`src/rtl/control_setare_pkg.sv`:
```
// Shared state encoding, field codes and limits for the time-setting controller.
package pkg_ceas;

    typedef enum logic [1:0] {
        REPAUS     = 2'd0,
        SET_ORE    = 2'd1,
        SET_MINUTE = 2'd2,
        SCRIE      = 2'd3
    } stare_t;

    localparam logic [4:0] ORE_MAX    = 5'd23;
    localparam logic [5:0] MINUTE_MAX = 6'd59;

    localparam logic [1:0] CAMP_NIMIC  = 2'b00;
    localparam logic [1:0] CAMP_ORE    = 2'b01;
    localparam logic [1:0] CAMP_MINUTE = 2'b10;

    // Hours step with wrap 23 -> 0.
    function automatic logic [4:0] urm_ore(input logic [4:0] v);
        return (v == ORE_MAX) ? 5'd0 : v + 5'd1;
    endfunction

    // Minutes step with wrap 59 -> 0.
    function automatic logic [5:0] urm_minute(input logic [5:0] v);
        return (v == MINUTE_MAX) ? 6'd0 : v + 6'd1;
    endfunction

    // Out-of-range live values are captured as 0.
    function automatic logic [4:0] limit_ore(input logic [4:0] v);
        return (v > ORE_MAX) ? 5'd0 : v;
    endfunction

    function automatic logic [5:0] limit_minute(input logic [5:0] v);
        return (v > MINUTE_MAX) ? 6'd0 : v;
    endfunction

endpackage

```
`src/rtl/detector_front.sv`:
```
// Rising-edge detector: one-cycle pulse when the input goes 0 -> 1.
module detector_front (
    input  logic clock,
    input  logic reset,
    input  logic semnal,
    output logic puls
);

    logic semnal_q;
    logic semnal_d;

    // Next value of the history register is simply the current level.
    always_comb begin
        semnal_d = semnal;
    end

    // History register with synchronous reset.
    always_ff @(posedge clock) begin
        if (reset) semnal_q <= 1'b0;
        else       semnal_q <= semnal_d;
    end

    // Pulse is combinational so the action lands on the same edge.
    always_comb begin
        puls = semnal & ~semnal_q;
    end

endmodule

```
`src/rtl/control_setare.sv`:
```
// Time-setting controller: snapshot live time, edit hours then minutes,
// commit with a one-cycle load pulse, abandon on inactivity.
module control_setare
    import pkg_ceas::*;
#(
    parameter int unsigned TIMEOUT_CICLI = 30000000,
    parameter int unsigned CLIPIRE_CICLI = 12500000,
    parameter int unsigned LATIME_CNT    = 25
) (
    input  logic       clock,
    input  logic       reset,
    input  logic       buton_mod,
    input  logic       buton_plus,
    input  logic [4:0] ore,
    input  logic [5:0] minute,
    output logic [4:0] ore_setare,
    output logic [5:0] minute_setare,
    output logic       semnal_setare,
    output logic       incarca,
    output logic [1:0] camp_activ,
    output logic       clipire
);

    localparam logic [LATIME_CNT-1:0] TIMEOUT_ULTIM = LATIME_CNT'(TIMEOUT_CICLI - 1);
    localparam logic [LATIME_CNT-1:0] CLIPIRE_ULTIM = LATIME_CNT'(CLIPIRE_CICLI - 1);
    localparam logic [LATIME_CNT-1:0] UNU           = LATIME_CNT'(1);

    logic apasare_mod;
    logic apasare_plus;

    stare_t                stare_q, stare_d;
    logic [4:0]            ore_setare_q, ore_setare_d;
    logic [5:0]            minute_setare_q, minute_setare_d;
    logic                  semnal_setare_q, semnal_setare_d;
    logic                  incarca_q, incarca_d;
    logic [1:0]            camp_activ_q, camp_activ_d;
    logic                  clipire_q, clipire_d;
    logic [LATIME_CNT-1:0] cnt_timeout_q, cnt_timeout_d;
    logic [LATIME_CNT-1:0] cnt_clipire_q, cnt_clipire_d;

    detector_front u_front_mod (
        .clock  (clock),
        .reset  (reset),
        .semnal (buton_mod),
        .puls   (apasare_mod)
    );

    detector_front u_front_plus (
        .clock  (clock),
        .reset  (reset),
        .semnal (buton_plus),
        .puls   (apasare_plus)
    );

    // Next-state, value edits, timeout/blink counters and registered outputs.
    always_comb begin
        stare_d         = stare_q;
        ore_setare_d    = ore_setare_q;
        minute_setare_d = minute_setare_q;
        cnt_timeout_d   = '0;
        cnt_clipire_d   = '0;
        clipire_d       = 1'b0;

        unique case (stare_q)
            REPAUS: begin
                if (apasare_mod) begin
                    stare_d         = SET_ORE;
                    ore_setare_d    = limit_ore(ore);
                    minute_setare_d = limit_minute(minute);
                end
            end
            SET_ORE, SET_MINUTE: begin
                // Priority: mod, then plus, then timeout, then idle counting.
                if (apasare_mod) begin
                    stare_d = (stare_q == SET_ORE) ? SET_MINUTE : SCRIE;
                end else if (apasare_plus) begin
                    if (stare_q == SET_ORE) ore_setare_d    = urm_ore(ore_setare_q);
                    else                    minute_setare_d = urm_minute(minute_setare_q);
                end else if (cnt_timeout_q == TIMEOUT_ULTIM) begin
                    stare_d = REPAUS;
                end else begin
                    cnt_timeout_d = cnt_timeout_q + UNU;
                    clipire_d     = clipire_q;
                    if (cnt_clipire_q == CLIPIRE_ULTIM) begin
                        clipire_d = ~clipire_q;
                    end else begin
                        cnt_clipire_d = cnt_clipire_q + UNU;
                    end
                end
            end
            SCRIE: begin
                stare_d = REPAUS;
            end
            default: begin
                stare_d = REPAUS;
            end
        endcase

        semnal_setare_d = (stare_d != REPAUS);
        incarca_d       = (stare_d == SCRIE);
        unique case (stare_d)
            SET_ORE:    camp_activ_d = CAMP_ORE;
            SET_MINUTE: camp_activ_d = CAMP_MINUTE;
            default:    camp_activ_d = CAMP_NIMIC;
        endcase
    end

    // State and output registers with synchronous reset.
    always_ff @(posedge clock) begin
        if (reset) begin
            stare_q         <= REPAUS;
            ore_setare_q    <= '0;
            minute_setare_q <= '0;
            semnal_setare_q <= 1'b0;
            incarca_q       <= 1'b0;
            camp_activ_q    <= CAMP_NIMIC;
            clipire_q       <= 1'b0;
            cnt_timeout_q   <= '0;
            cnt_clipire_q   <= '0;
        end else begin
            stare_q         <= stare_d;
            ore_setare_q    <= ore_setare_d;
            minute_setare_q <= minute_setare_d;
            semnal_setare_q <= semnal_setare_d;
            incarca_q       <= incarca_d;
            camp_activ_q    <= camp_activ_d;
            clipire_q       <= clipire_d;
            cnt_timeout_q   <= cnt_timeout_d;
            cnt_clipire_q   <= cnt_clipire_d;
        end
    end

    // Drive ports straight from the output registers.
    always_comb begin
        ore_setare    = ore_setare_q;
        minute_setare = minute_setare_q;
        semnal_setare = semnal_setare_q;
        incarca       = incarca_q;
        camp_activ    = camp_activ_q;
        clipire       = clipire_q;
    end

endmodule
```
`config.mk`:
```
export PLATFORM = asap7
export DESIGN_NAME = control_setare
export DESIGN_NICKNAME = d
export VERILOG_FILES = /design/src/rtl/control_setare_pkg.sv /design/src/rtl/detector_front.sv /design/src/rtl/control_setare.sv
export SDC_FILE = /design/constraint.sdc
export NUM_CORES = 1
export LEC_CHECK = 0
export ABC_AREA = 1
export CAP_MARGIN = 20
export CORE_ASPECT_RATIO = 0.6
export CORE_MARGIN = 1.5
export CORE_UTILIZATION = 40
export CORNER = TC
export DETAILED_ROUTE_END_ITERATION = 10
export DONT_BUFFER_PORTS = 1
export PLACE_DENSITY = 0.56
export SLEW_MARGIN = 25
export SYNTH_ARGS = -nofsm -noshare
export SYNTH_HDL_FRONTEND = slang
export SYNTH_SLANG_ARGS = --single-unit
```
`constraint.sdc`:
```
# times in ps, capacitances in fF
create_clock -name clock -period 557 [get_ports clock]
set_clock_uncertainty 5 [all_clocks]
set_input_delay 83.55 -clock clock [delete_from_list [all_inputs] [get_ports clock]]
set_output_delay 83.55 -clock clock [all_outputs]
set_load 2 [all_outputs]
```
==> results of run 1 <==
==> critical path: stages (launching register included) <==
cell and delay, ps:
DFFHQNx1 70, INVx2 16, NAND2x1 20, NAND2x1 56, AND4x1 56, OAI21x1 56
NOR2x2 72, INVx3 39, AOI21x1 21
==> flip-flops by register name, summed over array words and instances (netlist names) <==
signal	cells
camp_activ	2
minute_setare	6
stare_q	2
u_front_plus.semnal_q	1
u_front_mod.semnal_q	1
cnt_clipire_q	25
ore_setare	5
incarca	1
semnal_setare	1
clipire	1
cnt_timeout_q	25
==> final cells by class <==
type,count,area [um2]
Fill cell,725,81.59
Multi-Input combinational cell,328,33.64
Sequential cell,70,20.41
Inverter,81,3.630
Tap cell,68,1.983
Clock buffer,9,0.9185
Clock inverter,7,0.5978
==> synth_stat cells, drive strengths merged <==
| library cell | number |
|---|---|
| AOI211 | 3 |
| OR3 | 15 |
| OAI21 | 15 |
| NOR3 | 6 |
| AND2 | 22 |
| BUF | 10 |
| DFFHQN | 70 |
| AND3 | 44 |
| XOR2 | 10 |
| AOI21 | 26 |
| AO22 | 1 |
| XNOR2 | 2 |
| NAND3 | 10 |
| OR2 | 3 |
| INV | 81 |
| AO21 | 18 |
| AND4 | 3 |
| OA21 | 8 |
| NOR2 | 66 |
| NAND2 | 76 |
==> worst max path at each step <==
stage	endpoint	cells past startpoint	slack [ps]	startpoint
5_1_grt	cnt_clipire_q[18]	8	95	stare_q[0]
6_report	cnt_clipire_q[21]	8	127	stare_q[0]
4_1_cts	cnt_clipire_q[24]	8	122	stare_q[0]
2_1_floorplan	cnt_clipire_q[15]	7	258	buton_mod
3_3_place_gp	cnt_clipire_q[21]	8	130	stare_q[0]
3_5_place_dp	cnt_clipire_q[24]	8	123	stare_q[0]
==> layer usage <==
metal / GRT usage (%) / vias to the layer above / part of all wire, %
M1: - / 1536 / -
M2: 14.15 / 1987 / 49
M3: 8.729 / 126 / 40
M4: 2.213 / 23 / 8.6
M5: 1.146 / 0 / 1.8
M6: 0 / 0 / 0
M7: 0 / - / 0
==> per-stage QoR <==
step                      utilization (%)  cell area [um2]
after global placement              41.79            59.66
after detailed placement            41.79            59.66
final                               42.85            61.18
after global routing                42.85            61.18
after CTS                           42.85            61.18
after floorplan                         -            58.51
==> power groups by stage <==
stage	clock network (mW)	registers, mW	logic, mW
after floorplan	0	0.164	0.0331
after global placement	0	0.165	0.0339
after detailed placement	0	0.165	0.0342
after CTS	0.0975	0.159	0.0342
after global routing	0.102	0.159	0.0361
final	0.0952	0.159	0.0337
==> cell families after synthesis <==
group | count (synthesis) | synth area share, %
buf+inv | 91 | 7.625
flops | 70 | 34.89
xor+xnor | 12 | 3.289
simple gates | 245 | 40.82
compound gates | 71 | 13.38
==> flow_metrics.py, run 1 <==
metrics = {
    "placed_design": {
        "dp_cells": 547,
        "dp_hpwl_um": 766.6,
        "portBuffers": 0,
        "gp_congestion": 0.5292,
        "preCtsSetupSlack_ps": 122.7,
    },
    "setup_path": {
        "crit_path_max_fanout": 18,
        "start_kind": "flip-flop",
        "crit_type": "flip-flop to flip-flop",
        "r2r-start": "stare_q[0]",
        "rrSetupSlack_ps": 127,
        "crit_required_ps": 602,
        "endpoint_kind": "flip-flop",
        "crit_arrival_ps": 476,
        "reg2reg_depth": 8,
        "r2r_end": "cnt_clipire_q[21]",
    },
    "power_and_ir_drop": {
        "switchingPower_uw": 85.40,
        "leakagePower_nw": 49.47,
        "p_clk_share_pct": 33.1,
        "swShare_pct": 29.70,
        "power_density_nw_per_um2": 4700,
        "finalPower_uw": 287.5,
        "p_comb_share_pct": 11.7,
        "p_int_uw": 202.1,
        "p_seq_share_pct": 55.2,
        "max-vdd-ir-drop_uv": 1826,
    },
    "final_layout": {
        "drive_above_1_share_pct": 15.76,
        "nets": 505,
        "layout_commonest_cell": "INVx1",
        "n_antenna_cell": 0,
        "stdcell_count": 563,
        "layout_common_cells": "76 x INVx1, 74 x NAND2x1, 70 x DFFHQNx1",
        "syn_to_final_growth_pct": 4.559,
    },
    "synth": {
        "synth_warnings": 1,
        "ys_types": 28,
        "ys_ff_latch": 70,
        "netlist_area_um2": 58.51,
        "avgSynthCellArea_um2": 0.1197,
        "synth_area_leader_cell": "DFFHQNx1",
        "yosysTopAreaCellShare_pct": 34.89,
        "ys_top_cells_by_area": "DFFHQNx1 35%, NAND2x1 11%, NOR2x1 9.7%",
        "yosysSeqAreaShare_pct": 34.89,
        "synth_cells": 489,
        "syn_nets": 504,
    },
    "route": {
        "drtPass1Iterations": 2,
        "drt-m2-wl_um": 480,
        "drc": 0,
        "dr_wl_m3_um": 394,
        "viasPerCell": 6.522,
        "final_antenna_net_count": 0,
        "routedWlPerCell_um": 1.737,
        "via_count": 3672,
        "drt_iter0_markers": 48,
        "m4WireLength_um": 84,
        "drt-total-wl_um": 978,
    },
    "sta": {
        "setup_tns_ps": 0,
        "worstMarginPinSlew_ps": 135.5,
        "setup_viol": 0,
        "whs_ps": 5.865,
        "max_freq_mhz": 2323,
        "slew_headroom_pct": 57.65,
        "setup_slack_ps": 126.5,
        "slew_viol_final": 0,
        "rsz0062_at_grt": "no",
        "hold_violations": 0,
        "layout_min_cycle_time_ps": 430.5,
        "period_share_pct": 77.28,
    },
    "floorplan": {
        "die-area_um2": 230.2,
        "start_util_pct": 40.98,
        "rows": 34,
        "io_pins": 31,
        "core-area_um2": 142.8,
        "die_h_um": 12.37,
        "dieWidth_um": 18.61,
    },
    "clock_tree": {
        "cts_tree": "done",
        "h-tree-depth": 3,
        "ctsResizeCount": 0,
        "clk_path_buf_depth": 2,
        "cts_buffers": 9,
        "root_buffer": "BUFx4",
        "clkSlewWorstSetupHoldPaths_ps": 26,
        "cts_setup_buffers": 0,
        "clock_latency_ps": 64,
        "ctsHoldBuffers": 0,
        "clkSinkCount": 70,
    },
    "global_route": {
        "grt_overflow": 0,
        "track_usage_pct": 5.343,
        "grt_pass1_vias": 3339,
        "grt_pass1_wl_mm": 1.590,
        "grt_max_degree": 19,
    },
    "worst_hold_path": {
        "hp-start": "reset",
        "whs_path_depth": 1,
        "hold_end": "ore_setare[3]",
        "hp-class": "input pin to flip-flop",
    },
    "outcome": {
        "outcome": "complete, no violations",
    },
    "run": {
        "maxCapViolations": 0,
    },
}
(Power assumes the default switching activity.)
==> inputs of run 2 (changes only) <==
--- a/config.mk
+++ b/config.mk
@@ -13,7 +13,7 @@
 export CORNER = TC
 export DETAILED_ROUTE_END_ITERATION = 10
 export DONT_BUFFER_PORTS = 1
-export PLACE_DENSITY = 0.56
+export PLACE_DENSITY = 0.58
 export SLEW_MARGIN = 25
 export SYNTH_ARGS = -nofsm -noshare
 export SYNTH_HDL_FRONTEND = slang
==> constraint.sdc (replaced) <==
# times in ps, capacitances in fF
create_clock -name clock -period 380 [get_ports clock]
set_clock_uncertainty 5 [all_clocks]
set_input_delay 57 -clock clock [delete_from_list [all_inputs] [get_ports clock]]
set_output_delay 57 -clock clock [all_outputs]
set_load 2 [all_outputs]
==> flow_metrics.py, run 2 (synthesis gave the netlist of run 1 again) <==
metrics = {
    "floorplan": {
        "die-area_um2": 230.2,
        "dieWidth_um": 18.61,
        "rows": 34,
        "start_util_pct": 40.98,
        "core-area_um2": 142.8,
        "die_h_um": 12.37,
        "io_pins": 31,
    },
    "worst_hold_path": {
        "hp-start": "minute[0]",
        "whs_path_depth": 3,
        "hp-class": "input pin to flip-flop",
        "hold_end": "minute_setare[0]",
    },
    "placed_design": {
        "post_dp_cell_area_um2": 59.92,
        "portBuffers": 0,
        "dp_cells": 550,
        "dp_hpwl_um": 761.7,
        "gp_congestion": 0.5444,
    },
    "global_route": {
        "track_usage_pct": 5.276,
        "grt_max_degree": 19,
        "grt_pass1_vias": 3353,
        "grt_pass1_wl_mm": 1.570,
        "grt_overflow": 0,
    },
    "setup_path": {
        "r2r_end": "cnt_timeout_q[13]",
        "cp_top_family": "simple AND/OR/NAND/NOR gates",
        "critical_path.slowest_cell": "DFFHQNx1",
        "crit_chain": "INVx2 -> NAND2x1 -> NAND2x1 -> AND4x1 -> OAI21x1 -> BUFx3 -> INVx2 -> NAND2x1 -> AOI21x1",
        "slowest_delay_ps": 69,
        "endpoint_kind": "flip-flop",
        "start_kind": "flip-flop",
        "crit_arrival_ps": 384,
        "crit_path_max_fanout": 14,
        "reg2reg_depth": 9,
        "crit_type": "flip-flop to flip-flop",
        "crit_path_frequent_cell": "NAND2x1",
        "rrSetupSlack_ps": 42,
        "r2r-start": "stare_q[0]",
        "crit_required_ps": 426,
        "crit_buf_inv": 3,
    },
    "clock_tree": {
        "cts_buffers": 9,
        "cts_tree": "done",
        "h-tree-depth": 3,
        "clkSinkCount": 70,
        "root_buffer": "BUFx4",
        "clkSlewWorstSetupHoldPaths_ps": 26,
        "clk_path_buf_depth": 2,
        "clock_latency_ps": 64,
        "cts_setup_buffers": 0,
    },
    "final_layout": {
        "n_antenna_cell": 0,
        "syn_to_final_growth_pct": 6.229,
        "stdcell_count": 569,
        "layout_commonest_cell": "INVx1",
        "drive_above_1_share_pct": 16.77,
        "nets": 511,
        "stdcell_area_um2": 62.15,
        "layout_common_cells": "76 x INVx1, 74 x NAND2x1, 70 x DFFHQNx1",
    },
    "sta": {
        "setup_viol": 0,
        "rsz0062_at_grt": "no",
        "max_freq_mhz": 2962,
        "period_share_pct": 88.83,
        "layout_min_cycle_time_ps": 337.6,
        "setup_tns_ps": 0,
        "slew_headroom_pct": 62.26,
        "slew_viol_final": 0,
        "worstMarginPinSlew_ps": 120.8,
        "hold_violations": 0,
    },
    "route": {
        "drtPass1Iterations": 2,
        "drt_iter0_markers": 24,
        "routedWlPerCell_um": 1.696,
        "drt-total-wl_um": 965,
        "dr_wl_m3_um": 387,
        "drc": 0,
        "m4WireLength_um": 83,
        "viasPerCell": 6.432,
        "via_count": 3660,
        "drt-m2-wl_um": 476,
        "final_antenna_net_count": 0,
    },
    "power_and_ir_drop": {
        "leakagePower_nw": 50.99,
        "power_density_nw_per_um2": 7370,
        "p_int_uw": 332.5,
        "finalPower_uw": 458.1,
        "swShare_pct": 27.40,
        "max-vdd-ir-drop_uv": 1820,
        "p_clk_share_pct": 37.8,
        "switchingPower_uw": 125.5,
        "p_seq_share_pct": 50.8,
        "p_comb_share_pct": 11.4,
    },
    "run": {
        "maxCapViolations": 0,
    },
    "outcome": {
        "outcome": "complete, no violations",
    },
}
[run 2: how the worst max path moves through the flow]
stage	start	end	slack (ps)	depth (start not counted)
after floorplan	stare_q[0]	cnt_clipire_q[15]	87	8
after global placement	stare_q[0]	cnt_timeout_q[7]	53	8
after detailed placement	stare_q[0]	cnt_timeout_q[13]	48	9
after CTS	stare_q[0]	cnt_timeout_q[13]	48	9
after global routing	stare_q[0]	cnt_timeout_q[13]	29	9
final	stare_q[0]	cnt_timeout_q[13]	42	9
[run 2: layer usage]
layer / vias up / GRT usage, % / part of all wire (%)
M1: 1548 / - / -
M2: 1949 / 13.79 / 49
M3: 137 / 8.609 / 40
M4: 26 / 2.382 / 8.6
M5: 0 / 1.164 / 1.8
M6: 0 / 0 / 0
M7: - / 0 / 0
[run 2: through the flow]
stage / util [%] / setup WS, ps / hold slack [ps]
2_1_floorplan: - / 87.46 / 51.43
3_3_place_gp: 41.97 / 52.90 / 49.89
3_5_place_dp: 41.97 / 48.19 / 49.05
4_1_cts: 43.54 / 47.95 / 1.494
5_1_grt: 43.54 / 29.26 / 0.9434
6_report: 43.54 / 42.43 / 3.827
[run 2: power groups by stage]
| stage | Combinational (mW) | Clock [mW] | Sequential [mW] |
|---|---|---|---|
| after floorplan | 0.0485 | 0 | 0.240 |
| after global placement | 0.0511 | 0 | 0.242 |
| after detailed placement | 0.0513 | 0 | 0.242 |
| after CTS | 0.0528 | 0.177 | 0.233 |
| after global routing | 0.0556 | 0.184 | 0.233 |
| final | 0.0523 | 0.173 | 0.233 |
[run 2: layout make-up]
cell class	count	area, um2
inverters	81	3.630
well taps	68	1.983
fillers	733	80.61
clock inverters	5	0.4520
clock buffers	11	1.560
repair buffers	6	0.4811
flip-flops and latches	70	20.41
multi-input cells	328	33.64
[run 2: worst min-delay path, cell delays in order]
cell and delay (ps):
AND3x1 12, AOI211x1 10, NOR2x1 9
[run 2: what timing repair did]
action / CTS / global route
hold buffers: 3 / 0
hold endpoints to repair: 12 / 0
gates resized for setup: 0 / 0
==> inputs of run 3 (changes only) <==
--- a/config.mk
+++ b/config.mk
@@ -13,7 +13,7 @@
 export CORNER = TC
 export DETAILED_ROUTE_END_ITERATION = 10
 export DONT_BUFFER_PORTS = 1
-export PLACE_DENSITY = 0.58
+export PLACE_DENSITY = 0.56
 export SLEW_MARGIN = 25
 export SYNTH_ARGS = -nofsm -noshare
 export SYNTH_HDL_FRONTEND = slang
==> constraint.sdc (replaced) <==
# times in ps, capacitances in fF
create_clock -name clock -period 405 [get_ports clock]
set_clock_uncertainty 5 [all_clocks]
set_input_delay 60.75 -clock clock [delete_from_list [all_inputs] [get_ports clock]]
set_output_delay 60.75 -clock clock [all_outputs]
set_load 2 [all_outputs]
==> flow_metrics.py, run 3 (synthesis gave the netlist of run 1 again) <==
metrics = {
    "sta": {
        "setup_viol": 0,
        "period_share_pct": 81.85,
        "worstMarginPinSlew_ps": 123.0,
        "max_freq_mhz": 3017,
        "hold_violations": 0,
        "slew_headroom_pct": 61.56,
        "whs_ps": 9.398,
        "setup_tns_ps": 0,
        "rsz0062_at_grt": "no",
        "layout_min_cycle_time_ps": 331.5,
        "slew_viol_final": 0,
    },
    "floorplan": {
        "io_pins": 31,
        "die_h_um": 12.37,
        "start_util_pct": 40.98,
        "dieWidth_um": 18.61,
        "rows": 34,
        "core-area_um2": 142.8,
        "die-area_um2": 230.2,
    },
    "final_layout": {
        "nets": 510,
        "stdcell_area_um2": 62.27,
        "n_antenna_cell": 0,
        "stdcell_count": 568,
        "layout_common_cells": "76 x INVx1, 74 x NAND2x1, 70 x DFFHQNx1",
        "syn_to_final_growth_pct": 6.428,
        "drive_above_1_share_pct": 16.60,
        "layout_commonest_cell": "INVx1",
    },
    "setup_path": {
        "reg2reg_depth": 8,
        "r2r-start": "stare_q[0]",
        "crit_arrival_ps": 378,
        "crit_required_ps": 451,
        "crit_path_max_fanout": 14,
        "endpoint_kind": "flip-flop",
        "r2r_end": "cnt_timeout_q[6]",
        "crit_type": "flip-flop to flip-flop",
        "start_kind": "flip-flop",
        "rrSetupSlack_ps": 73,
    },
    "global_route": {
        "track_usage_pct": 5.412,
        "grt_pass1_wl_mm": 1.603,
        "grt_max_degree": 19,
        "grt_pass1_vias": 3329,
        "grt_overflow": 0,
    },
    "outcome": {
        "outcome": "complete, no violations",
    },
    "power_and_ir_drop": {
        "power_density_nw_per_um2": 7133,
        "leakagePower_nw": 51.22,
        "max-vdd-ir-drop_uv": 1965,
    },
    "worst_hold_path": {
        "hp-class": "input pin to flip-flop",
        "whs_path_depth": 3,
        "hold_end": "minute_setare[0]",
        "hp-start": "minute[0]",
    },
    "clock_tree": {
        "clock_latency_ps": 64,
        "cts_tree": "done",
        "cts_buffers": 9,
        "clk_path_buf_depth": 2,
        "h-tree-depth": 3,
        "ctsResizeCount": 0,
        "clkSinkCount": 70,
        "ctsHoldBuffers": 3,
        "clkSlewWorstSetupHoldPaths_ps": 26,
        "root_buffer": "BUFx4",
        "cts_setup_buffers": 0,
    },
    "route": {
        "via_count": 3680,
        "routedWlPerCell_um": 1.741,
        "drtPass1Iterations": 4,
        "viasPerCell": 6.479,
        "drc": 0,
        "drt_iter0_markers": 22,
        "final_antenna_net_count": 0,
        "drt-total-wl_um": 989,
    },
    "placed_design": {
        "portBuffers": 0,
        "gp_congestion": 0.5614,
        "dp_hpwl_um": 773.1,
        "post_dp_cell_area_um2": 59.84,
        "dp_cells": 549,
    },
    "run": {
        "maxCapViolations": 0,
    },
}
-- run 3: cell type report --
type	instances	area, um2
inverter	81	3.630
multi-input combinational	328	33.64
tap	68	1.983
clock inverter	5	0.4228
sequential	70	20.41
fill	714	80.50
clock buffer	11	1.793
timing repair buffer	5	0.3937
-- run 3: per-stage QoR --
step / utilization, % / power, mW / worst slack (ps)
2_1_floorplan: - / 0.2711 / 112.5
3_3_place_gp: 41.91 / 0.2744 / 80.60
3_5_place_dp: 41.91 / 0.2747 / 74.59
4_1_cts: 43.62 / 0.4473 / 74.21
5_1_grt: 43.62 / 0.4564 / 57.20
6_report: 43.62 / 0.4442 / 73.50
-- run 3: how the worst max path moves through the flow --
stage	start	end
6_report	stare_q[0]	cnt_timeout_q[6]
5_1_grt	stare_q[0]	cnt_timeout_q[13]
4_1_cts	stare_q[0]	cnt_timeout_q[17]
3_5_place_dp	stare_q[0]	cnt_timeout_q[13]
3_3_place_gp	stare_q[0]	minute_setare[4]
2_1_floorplan	stare_q[0]	cnt_clipire_q[15]
-- run 3: layer usage --
layer  part of all wire [%]  track usage (%)  vias to the layer above  wire length [um]
M1                        -                -                     1546                 -
M2                       51            14.40                     1975               502
M3                       40            8.582                      131               392
M4                      7.7            2.348                       28                76
M5                      1.8            1.325                        0                18
M6                        0                0                        0                 0
M7                        0                0                        -                 0
-- run 3: worst max-delay path, stage by stage, from the launching register on --
cell	delay [ps]
DFFHQNx1	70
INVx2	16
NAND2x1	21
NAND2x1	23
AND4x1	43
OAI21x1	24
BUFx3	38
INVx2	40
AND3x1	34
-- run 3: where the power goes --
part	internal (mW)	switching, mW	leakage (nW)
logic	0.0185	0.0300	32.8
clock network	0.0950	0.0825	2.99
registers	0.212	0.00649	15.4
